$ cat config.mk
export PLATFORM = asap7
export DESIGN_NAME = vector_draw_arbiter
export DESIGN_NICKNAME = d
export VERILOG_FILES = /design/src/rtl/vector_pkg.sv /design/src/rtl/vector_arb_select.sv /design/src/rtl/vector_draw_arbiter.sv
export SDC_FILE = /design/constraint.sdc
export NUM_CORES = 1
export LEC_CHECK = 0
export BUFFER_PORTS_ARGS = -buffer_cell BUFx2_ASAP7_75t_R
export CORE_ASPECT_RATIO = 1.2
export CORE_MARGIN = 1.2
export CORE_UTILIZATION = 52
export CORNER = TC
export DETAILED_ROUTE_END_ITERATION = 8
export GPL_ROUTABILITY_DRIVEN = 1
export PLACE_DENSITY = 0.86
export SKIP_LAST_GASP = 1
export SLEW_MARGIN = 25
export SYNTH_ARGS = -nofsm -noshare
export SYNTH_HDL_FRONTEND = slang
export SYNTH_SLANG_ARGS = --single-unit
$ cat constraint.sdc
# times in ps, capacitances in fF
create_clock -name clk -period 580 [get_ports clk]
set_input_delay 116 -clock clk [delete_from_list [all_inputs] [get_ports clk]]
set_output_delay 116 -clock clk [all_outputs]
set_load 2 [all_outputs]
$ cat src/rtl/vector_pkg.sv
// Shared constants and FSM state type for the vector draw arbiter.
// VECTOR_ARB_FIXED_PRIO_EN (in vector_arb_select) switches round-robin to fixed priority.
package vector_pkg;

    localparam int COORD_W          = 8;
    localparam int ARB_BUSY_TIMEOUT = 3;

    typedef enum logic [1:0] {
        IDLE,
        LAUNCH,
        WAIT_BUSY,
        WAIT_DONE
    } arb_state_t;

endpackage

$ cat src/rtl/vector_arb_select.sv
// Combinational winner selection among segment requesters.
// VECTOR_ARB_FIXED_PRIO_EN defined: lowest index wins; otherwise round-robin after pointer.
module vector_arb_select #(
    parameter  int N_REQ = 2,
    localparam int IDX_W = $clog2(N_REQ)
) (
    input  logic [N_REQ-1:0] req,
    input  logic [IDX_W-1:0] pointer,
    output logic [IDX_W-1:0] winner,
    output logic             valid
);

    logic [IDX_W-1:0] cand;

`ifdef VECTOR_ARB_FIXED_PRIO_EN
    logic unused_pointer;
    assign unused_pointer = ^pointer;

    always_comb begin
        // NOTE: every always_comb output gets a default first so no path leaves it unassigned (no latch).
        winner = '0;
        valid  = 1'b0;
        cand   = '0;
        // Walk downward so the lowest requesting index is written last and wins.
        for (int i = N_REQ - 1; i >= 0; i--) begin
            cand = IDX_W'(i);
            if (req[cand]) begin
                winner = cand;
                valid  = 1'b1;
            end
        end
    end
`else
    always_comb begin
        // NOTE: every always_comb output gets a default first so no path leaves it unassigned (no latch).
        winner = '0;
        valid  = 1'b0;
        cand   = '0;
        // Farthest candidate first, so the one right after pointer overrides everything else.
        for (int i = N_REQ; i >= 1; i--) begin
            cand = IDX_W'((int'(pointer) + i) % N_REQ);
            if (req[cand]) begin
                winner = cand;
                valid  = 1'b1;
            end
        end
    end
`endif

endmodule

$ cat src/rtl/vector_draw_arbiter.sv
// Arbitrates segment requesters onto one line drawer with a go/ack handshake.
// Policy macro VECTOR_ARB_FIXED_PRIO_EN is resolved inside vector_arb_select.
module vector_draw_arbiter
    import vector_pkg::*;
#(
    parameter  int OUT_WIDTH = COORD_W,
    parameter  int N_REQ     = 2,
    localparam int IDX_W     = $clog2(N_REQ)
) (
    input  logic                       clk,
    input  logic                       rst,
    input  logic [N_REQ-1:0]           req,
    input  logic [N_REQ*OUT_WIDTH-1:0] i_start_x,
    input  logic [N_REQ*OUT_WIDTH-1:0] i_start_y,
    input  logic [N_REQ*OUT_WIDTH-1:0] i_end_x,
    input  logic [N_REQ*OUT_WIDTH-1:0] i_end_y,
    output logic [N_REQ-1:0]           ack,
    input  logic                       busy,
    output logic                       go,
    output logic [OUT_WIDTH-1:0]       o_start_x,
    output logic [OUT_WIDTH-1:0]       o_start_y,
    output logic [OUT_WIDTH-1:0]       o_end_x,
    output logic [OUT_WIDTH-1:0]       o_end_y,
    output logic [IDX_W-1:0]           owner
);

    localparam int CNT_W = $clog2(ARB_BUSY_TIMEOUT);

    arb_state_t       state;
    logic [CNT_W-1:0] wait_cnt;
    logic [IDX_W-1:0] sel_winner;
    logic             sel_valid;
    logic [OUT_WIDTH-1:0] sel_sx, sel_sy, sel_ex, sel_ey;

    vector_arb_select #(
        .N_REQ(N_REQ)
    ) u_select (
        .req    (req),
        .pointer(owner),
        .winner (sel_winner),
        .valid  (sel_valid)
    );

    always_comb begin
        sel_sx = i_start_x[int'(sel_winner)*OUT_WIDTH +: OUT_WIDTH];
        sel_sy = i_start_y[int'(sel_winner)*OUT_WIDTH +: OUT_WIDTH];
        sel_ex = i_end_x[int'(sel_winner)*OUT_WIDTH +: OUT_WIDTH];
        sel_ey = i_end_y[int'(sel_winner)*OUT_WIDTH +: OUT_WIDTH];
    end

    // NOTE: sequential state uses non-blocking assignments so all registers update from pre-edge values.
    always_ff @(posedge clk) begin
        if (rst) begin
            state     <= IDLE;
            wait_cnt  <= '0;
            go        <= 1'b0;
            ack       <= '0;
            o_start_x <= '0;
            o_start_y <= '0;
            o_end_x   <= '0;
            o_end_y   <= '0;
            owner     <= IDX_W'(N_REQ - 1);
        end else begin
            go  <= 1'b0;
            ack <= '0;
            case (state)
                IDLE: begin
                    // A busy drawer, ours or not, blocks any new grant.
                    if (!busy && sel_valid) begin
                        o_start_x       <= sel_sx;
                        o_start_y       <= sel_sy;
                        o_end_x         <= sel_ex;
                        o_end_y         <= sel_ey;
                        owner           <= sel_winner;
                        go              <= 1'b1;
                        ack[sel_winner] <= 1'b1;
                        state           <= LAUNCH;
                    end
                end
                LAUNCH: begin
                    wait_cnt <= '0;
                    state    <= WAIT_BUSY;
                end
                WAIT_BUSY: begin
                    // Drawer never raised busy in time: treat the segment as empty or rejected.
                    if (busy) begin
                        state <= WAIT_DONE;
                    end else if (wait_cnt == CNT_W'(ARB_BUSY_TIMEOUT - 2)) begin
                        state <= IDLE;
                    end else begin
                        wait_cnt <= wait_cnt + 1'b1;
                    end
                end
                WAIT_DONE: begin
                    if (!busy) begin
                        state <= IDLE;
                    end
                end
                default: state <= IDLE;
            endcase
        end
    end

endmodule
==> results of run 1 <==
[cells by family after synthesis]
kind of cell | count (synthesis)
AOI/OAI and AO/OA | 73
and+or+nand+nor | 77
buffers and inverters | 62
DFF | 40
[metrics by stage]
stage	instances	power [mW]	hold WS, ps	setup slack (ps)	util
finish	411	0.204	65.2	298	0.692
global placement	401	0.162	66.6	237	0.674
floorplan	252	0.148	64.2	298	-
CTS	409	0.205	64.5	297	0.687
detailed placement	401	0.162	67.1	234	0.674
global route	411	0.211	65.1	290	0.692
[state kept, by name (all words and copies together) (netlist names)]
signal     flops
o_start_y      8
o_end_x        8
owner          1
wait_cnt       2
go             1
o_end_y        8
ack            2
o_start_x      8
state          2
[metal layers]
metal,global-route usage,vias to the layer above,part of all wire
M1,-,1005,-
M2,0.141,1144,0.33
M3,0.151,151,0.45
M4,0.0285,65,0.085
M5,0.0652,0,0.13
M6,0,0,0
M7,0,-,0
[worst max-delay path: cells and delay by family (launching register included)]
kind | cells | cell delay [ps]
buf+inv | 2 | 43
flops | 1 | 70
[area by class of cell]
type,instances,share of cell area
Clock buffer,7,0.0167
Clock inverter,1,0.00190
Inverter,45,0.0516
Multi-Input combinational cell,150,0.372
Sequential cell,40,0.303
Tap cell,60,0.0455
Timing Repair Buffer,108,0.209
[final timing paths]
kind / from / to / slack [ps] / cells past startpoint
setup / recovery: owner / owner / 298 / 2
hold / removal: wait_cnt[1] / wait_cnt[0] / 65 / 1
setup reg to reg: state[0] / o_end_x[1] / 319 / 5
hold reg to reg: wait_cnt[1] / wait_cnt[0] / 65 / 1
[placed cells by master (no fill, tap or decap)]
cell and count:
OR3x1 5, BUFx3 2, AO21x1 33, BUFx10 1
AND2x2 32, INVx3 1, OAI21x1 2, NAND2x1 35
AND4x1 1, OA211x2 34, AOI21x1 2, OR2x2 1
INVx2 1, OA21x2 2, BUFx6f 2, INVx1 44
NOR2x1 2, BUFx2 110, DFFHQNx1 40, OR4x1 1
[power by group]
part	internal, mW	switching (mW)
logic	0.0330	0.0275
clock network	0.0184	0.0267
registers	0.0926	0.00597
total	0.144	0.0602
==> impl_metrics.env, run 1 <==
export IMPL_yosysWarnings=1
export IMPL_remaining_drc_errors=0
export IMPL_critical_path_slowest_cell="DFFHQNx1"
export IMPL_vdd_drop_max_mv=1.12
export IMPL_required_ps=464
export IMPL_crit_arrival_ps=166
export IMPL_crit_chain="INVx1 -> BUFx2"
export IMPL_fin_crit_ps=282
export IMPL_max_stage_delay_ps=70
export IMPL_row_count=30
export IMPL_yosysMostFrequentCell="INVx1"
export IMPL_num_io_pins=105
export IMPL_holdBufCountCts=0
export IMPL_grt_pass1_vias=2421
export IMPL_clockBufferDepth=2
export IMPL_totalWireLength_um=634
export IMPL_nets=419
export IMPL_routedWlPerCell_um=1.54
export IMPL_synth_area_um2=29.9
export IMPL_synth_distinct_cells=20
export IMPL_ant_nets=0
export IMPL_cts_tree="done"
export IMPL_start_kind="flop"
export IMPL_htreeDepth=2
export IMPL_viasPerCell=5.75
export IMPL_synth_top_area_cell="DFFHQNx1"
export IMPL_die_w_um=9.32
export IMPL_postPlaceCellArea_um2=37.4
export IMPL_diodes=0
export IMPL_synthSimpleGateAreaFrac=0.226
export IMPL_ff_latch_area_um2=11.7
export IMPL_gp_congestion=0.502
export IMPL_clock_sinks=40
export IMPL_dr_total_vias=2365
export IMPL_seq_area_frac_synth=0.390
export IMPL_drv_cap=0
export IMPL_drive_gt1_frac=0.530
export IMPL_grt_first_pass_wirelength_mm=1.00
export IMPL_synthTopCellsByArea="DFFHQNx1 39%, OA211x2 13%, NAND2x1 10%, AO21x1 9.7%, AND2x2 9.4%"
export IMPL_hpwl_um=489
export IMPL_grt_ovfl_total=0
export IMPL_core_area_um2=55.5
export IMPL_syn_avg_cell_area_um2=0.119
export IMPL_leakagePower_nw=33.2
export IMPL_synth_compound_area_frac=0.252
export IMPL_worstSkewPairLatency_ps=53
export IMPL_wl_m3_um=286
export IMPL_yosysTopAreaCellShare=0.390
export IMPL_cts_root_buf="BUFx2"
export IMPL_hold_path_class="reg2reg"
export IMPL_path_clk_slew_ps=36
export IMPL_port_buffers=104
export IMPL_tns_ps=0
export IMPL_die_y_um=10.7
export IMPL_track_usage=0.0779
export IMPL_drtIter0Drc=49
export IMPL_crit_fanout=4
export IMPL_max_slew_margin=0.442
export IMPL_synth_fa_ha_area_frac=0
export IMPL_fmax_ghz=3.54
export IMPL_finalHoldViolations=0
export IMPL_cts_setup_buffers=0
export IMPL_min_period_over_period=0.487
export IMPL_start_util=0.538
export IMPL_numCtsBuffers=5
export IMPL_cts_resized=0
export IMPL_ys_flop_type="DFFHQNx1"
export IMPL_slew_viol_final=0
export IMPL_worst_slew_pin_slew_ps=179
export IMPL_multi_input_area_um2=14.3
export IMPL_synth_async_reset_ratio=0
export IMPL_floorplan_die_area_um2=99.8
export IMPL_ys_seq_elements=40
export IMPL_syn_inst=252
export IMPL_finalInstanceArea_um2=38.4
export IMPL_wl_m4_um=54
export IMPL_rsz0062_at_grt="false"
export IMPL_grt_start_max_net_pins=37
export IMPL_skew_ps=4.05
export IMPL_synth_comb_area_leader="compound AO/OA/AOI/OAI gates"
export IMPL_power_density_mw_per_mm2=5310
export IMPL_firstDrtPassIters=3
export IMPL_m2Wirelength_um=211
export IMPL_synth_xor_area_share=0
export IMPL_syn_to_final_growth_pct=28.6
export IMPL_fillers=314
export IMPL_setup_viol=0
export IMPL_endpoint_kind="primary output"
export IMPL_outcome="finished, final reports clean"
export IMPL_syn_nets=321
export IMPL_worstSetupPathType="reg2out"
export IMPL_ys_top_cells_by_count="44 x INVx1, 40 x DFFHQNx1, 35 x NAND2x1, 34 x OA211x2, 33 x AO21x1"
No activity file was read; power rests on OpenSTA's default activity.
==> inputs of run 2 (changes only) <==
CORE_UTILIZATION = 44   (was 52)
PLACE_DENSITY = 0.78   (was 0.86)
clock period = 250 ps   (was 580 ps; I/O delays follow)
==> impl_metrics.env, run 2 (synthesized netlist as in run 1, its figures left out) <==
export IMPL_outcome="finished, final reports clean"
export IMPL_setup_viol=0
export IMPL_dr_total_vias=2366
export IMPL_worst_path_buf_inv=2
export IMPL_rsz0062_at_grt="false"
export IMPL_final_setup_worst_slack_ps=15.8
export IMPL_remaining_drc_errors=0
export IMPL_critPathTopFamily="flip-flops"
export IMPL_track_usage=0.0694
export IMPL_row_count=32
export IMPL_min_period_over_period=0.937
export IMPL_worst_slew_pin_slew_ps=65.2
export IMPL_numCtsBuffers=5
export IMPL_final_core_utilization=0.602
export IMPL_viasPerCell=5.66
export IMPL_ff_latch_area_um2=11.7
export IMPL_final_cell_mix="109 x BUFx2, 44 x INVx1, 40 x DFFHQNx1"
export IMPL_num_io_pins=105
export IMPL_fin_crit_ps=234
export IMPL_start_util=0.464
export IMPL_totalWireLength_um=637
export IMPL_leakagePower_nw=33.5
export IMPL_crit_end="o_end_x[1]"
export IMPL_start_kind="flop"
export IMPL_fillers=353
export IMPL_ant_nets=0
export IMPL_die_w_um=9.93
export IMPL_pre_cts_slack_ps=7.87
export IMPL_routedWlPerCell_um=1.52
export IMPL_max_stage_delay_ps=63
export IMPL_postPlaceCellArea_um2=38.4
export IMPL_crit_chain="INVx2 -> OR4x1 -> BUFx6f -> AO21x1 -> OA211x2"
export IMPL_required_ps=298
export IMPL_cts_tree="done"
export IMPL_cts_resized=0
export IMPL_r2r_start="state[0]"
export IMPL_regToRegEndpoint="o_end_x[1]"
export IMPL_holdBufCountCts=0
export IMPL_grt_start_max_net_pins=39
export IMPL_crit_start="state[0]"
export IMPL_holdWs_ps=13.7
export IMPL_port_buffers=104
export IMPL_crit_fanout=38
export IMPL_worstSetupPathDepth=5
export IMPL_skew_ps=3.99
export IMPL_cts_root_buf="BUFx2"
export IMPL_drive_gt1_frac=0.534
export IMPL_hpwl_um=499
export IMPL_power_density_mw_per_mm2=11500
export IMPL_clockBufferDepth=2
export IMPL_syn_to_final_growth_pct=29.5
export IMPL_worstSetupPathType="reg2reg"
export IMPL_finalHoldViolations=0
export IMPL_crit_arrival_ps=283
export IMPL_grt_ovfl_total=0
export IMPL_floorplan_die_area_um2=113
export IMPL_fmax_ghz=4.27
export IMPL_drv_cap=0
export IMPL_firstDrtPassIters=4
export IMPL_critical_path_slowest_cell="DFFHQNx1"
export IMPL_grt_first_pass_wirelength_mm=1.04
export IMPL_path_clk_slew_ps=32
export IMPL_r2r_setup_slack_ps=16
export IMPL_vdd_drop_max_mv=2.78
export IMPL_core_area_um2=64.4
export IMPL_gp_congestion=0.522
export IMPL_nets=425
export IMPL_diodes=0
export IMPL_max_slew_margin=0.796
export IMPL_reg2regPathDepth=5
export IMPL_hold_path_class="in2reg"
export IMPL_finalInstanceArea_um2=38.7
export IMPL_htreeDepth=2
export IMPL_slew_viol_final=0
export IMPL_clock_sinks=40
export IMPL_drtIter0Drc=56
export IMPL_grt_pass1_vias=2384
export IMPL_cts_setup_buffers=0
export IMPL_multi_input_area_um2=14.3
export IMPL_final_common_cell="BUFx2"
export IMPL_die_y_um=11.4
export IMPL_endpoint_kind="flop"
export IMPL_tns_ps=0
export IMPL_worstSkewPairLatency_ps=51
==> run 2: per-stage QoR <==
stage               cells  total power, mW
floorplan             252            0.342
global placement      413            0.380
finish                418            0.446
CTS                   418            0.450
detailed placement    413            0.381
global route          418            0.463
==> run 2: worst min path at each step <==
stage,start,end,slack [ps],cells past startpoint
finish,rst,state[1],14,2
global route,rst,state[1],9,2
CTS,rst,state[1],11,2
detailed placement,wait_cnt[1],wait_cnt[1],68,2
global placement,wait_cnt[1],wait_cnt[1],66,2
floorplan,rst,state[1],45,1
==> run 2: final cells by class <==
cell class | instances | share of cell area
clock buffer | 5 | 0.00941
sequential | 40 | 0.301
timing repair buffer | 114 | 0.221
inverter | 45 | 0.0512
multi-input combinational | 150 | 0.369
tap | 64 | 0.0482
==> run 2: metal layers <==
layer / GRT usage / vias up / wire [µm]
M5: 0.0424 / 2 / 54
M1: - / 1014 / -
M6: 0 / 2 / 0
M4: 0.0352 / 56 / 70
M7: 0 / - / 0
M3: 0.125 / 147 / 278
M2: 0.141 / 1145 / 234
==> run 2: report_power, final <==
group          switching, mW  internal, mW  total (mW)
clock network         0.0536        0.0207      0.0744
logic                 0.0654        0.0785       0.144
registers             0.0129         0.215       0.228
==> inputs of run 3 (changes only) <==
CORE_UTILIZATION = 49   (was 44)
PLACE_DENSITY = 0.82   (was 0.78)
RECOVER_POWER = 25   (was unset)
SKIP_LAST_GASP = unset   (was 1)
clock period = 225 ps   (was 250 ps; I/O delays follow)
==> impl_metrics.env, run 3 (synthesized netlist as in run 1, its figures left out) <==
export IMPL_swShare=0.292
export IMPL_fmax_ghz=4.33
export IMPL_max_slew_margin=0.836
export IMPL_port_buffers=104
export IMPL_holdBufCountCts=0
export IMPL_path_clk_slew_ps=34
export IMPL_outcome="finished with violations"
export IMPL_p_clk_frac=0.193
export IMPL_clock_sinks=40
export IMPL_holdWs_ps=6.90
export IMPL_cts_tree="done"
export IMPL_drive_gt1_frac=0.556
export IMPL_min_path_cells=2
export IMPL_final_setup_worst_slack_ps=-5.90
export IMPL_final_cell_mix="111 x BUFx2, 44 x INVx1, 40 x DFFHQNx1"
export IMPL_leakagePower_nw=37.7
export IMPL_floorplan_die_area_um2=104
export IMPL_worst_slew_pin_slew_ps=52.3
export IMPL_sequentialPowerShare=0.467
export IMPL_firstDrtPassIters=4
export IMPL_num_io_pins=105
export IMPL_nets=437
export IMPL_grt_start_max_net_pins=42
export IMPL_htreeDepth=2
export IMPL_rsz0062_at_grt="true"
export IMPL_vdd_drop_max_mv=2.97
export IMPL_fillers=325
export IMPL_endpoint_kind="flop"
export IMPL_syn_to_final_growth_pct=37.6
export IMPL_power_density_mw_per_mm2=13200
export IMPL_start_util=0.505
export IMPL_tns_ps=-78.9
export IMPL_routedWlPerCell_um=1.58
export IMPL_clockBufferDepth=2
export IMPL_pwr_share_comb=0.340
export IMPL_drv_cap=0
export IMPL_dr_total_vias=2475
export IMPL_start_kind="flop"
export IMPL_cts_root_buf="BUFx2"
export IMPL_final_common_cell="BUFx2"
export IMPL_final_core_utilization=0.695
export IMPL_hold_path_class="in2reg"
export IMPL_p_int_mw=0.384
export IMPL_gp_congestion=0.525
export IMPL_skew_ps=4.09
export IMPL_reg2regPathDepth=6
export IMPL_pre_cts_slack_ps=-6.49
export IMPL_multi_input_area_um2=14.3
export IMPL_drtIter0Drc=32
export IMPL_grt_first_pass_wirelength_mm=1.01
export IMPL_hpwl_um=502
export IMPL_die_y_um=11.0
export IMPL_required_ps=276
export IMPL_fin_crit_ps=231
export IMPL_ant_nets=0
export IMPL_finalHoldViolations=0
export IMPL_row_count=31
export IMPL_core_area_um2=59.2
export IMPL_totalWireLength_um=682
export IMPL_crit_arrival_ps=282
export IMPL_numCtsBuffers=5
export IMPL_die_w_um=9.53
export IMPL_min_period_over_period=1.03
export IMPL_grt_pass1_vias=2445
export IMPL_remaining_drc_errors=0
export IMPL_violations="negative setup slack"
export IMPL_crit_fanout=6
export IMPL_setup_viol=34
export IMPL_ff_latch_area_um2=11.7
export IMPL_slew_viol_final=0
export IMPL_worstSetupPathType="reg2reg"
export IMPL_viasPerCell=5.74
export IMPL_diodes=0
export IMPL_worstSkewPairLatency_ps=53
export IMPL_grt_ovfl_total=0
export IMPL_power_switching_mw=0.158
export IMPL_track_usage=0.0738
run 3: changes by cell type in the layout (fill, tap and decap cells not counted):
cell / delta
BUFx3: +2
BUFx2: +2
BUFx12f: +5
OR4x1: -1
BUFx4f: +2
BUFx6f: +4
OR4x2: +1
run 3: stage by stage:
step / std cells / total power [mW] / instance area, µm²
after global placement: 414 / 0.425 / 38.8
after floorplan: 252 / 0.381 / 29.9
after CTS: 422 / 0.524 / 39.4
after detailed placement: 414 / 0.426 / 38.8
final: 431 / 0.542 / 41.1
after global routing: 431 / 0.560 / 41.1
run 3: routing by layer:
metal | routed length, µm | track usage | vias to the layer above
M1 | - | - | 1041
M2 | 215 | 0.136 | 1194
M3 | 313 | 0.138 | 177
M4 | 81 | 0.0346 | 63
M5 | 71 | 0.0571 | 0
M6 | 0 | 0 | 0
M7 | 0 | 0 | -
run 3: repair_timing:
item	CTS	global route
gates resized for setup	0	22
cloned	0	6
setup buffers	0	3
pin swaps	1	10
endpoints found under the setup margin	1	18
endpoints found under the hold margin	0	0
run 3: power groups by stage:
stage	clock network [mW]	registers, mW	logic, mW
5_1_grt	0.113	0.255	0.193
2_1_floorplan	0	0.262	0.119
4_1_cts	0.106	0.253	0.164
6_report	0.104	0.253	0.184
3_5_place_dp	0	0.262	0.164
3_3_place_gp	0	0.262	0.163
run 3: final cells by class:
type	instances	share of cell area
inverter	45	0.0482
multi-input combinational	150	0.348
clock buffer	8	0.0152
sequential	40	0.283
timing repair buffer	126	0.262
tap	62	0.0439
run 3: critical path, stage by stage (launching register included):
cell and delay (ps):
DFFHQNx1 63, INVx2 11, OR4x2 49, BUFx6f 27, BUFx6f 23, AO21x1 22, OA211x2 31
run 3: worst paths after layout:
check	from	endpoint	slack [ps]
min	rst	state[1]	7
max reg2reg	state[0]	o_end_y[2]	-6
max	state[0]	o_end_y[2]	-6
min reg2reg	wait_cnt[1]	wait_cnt[0]	65
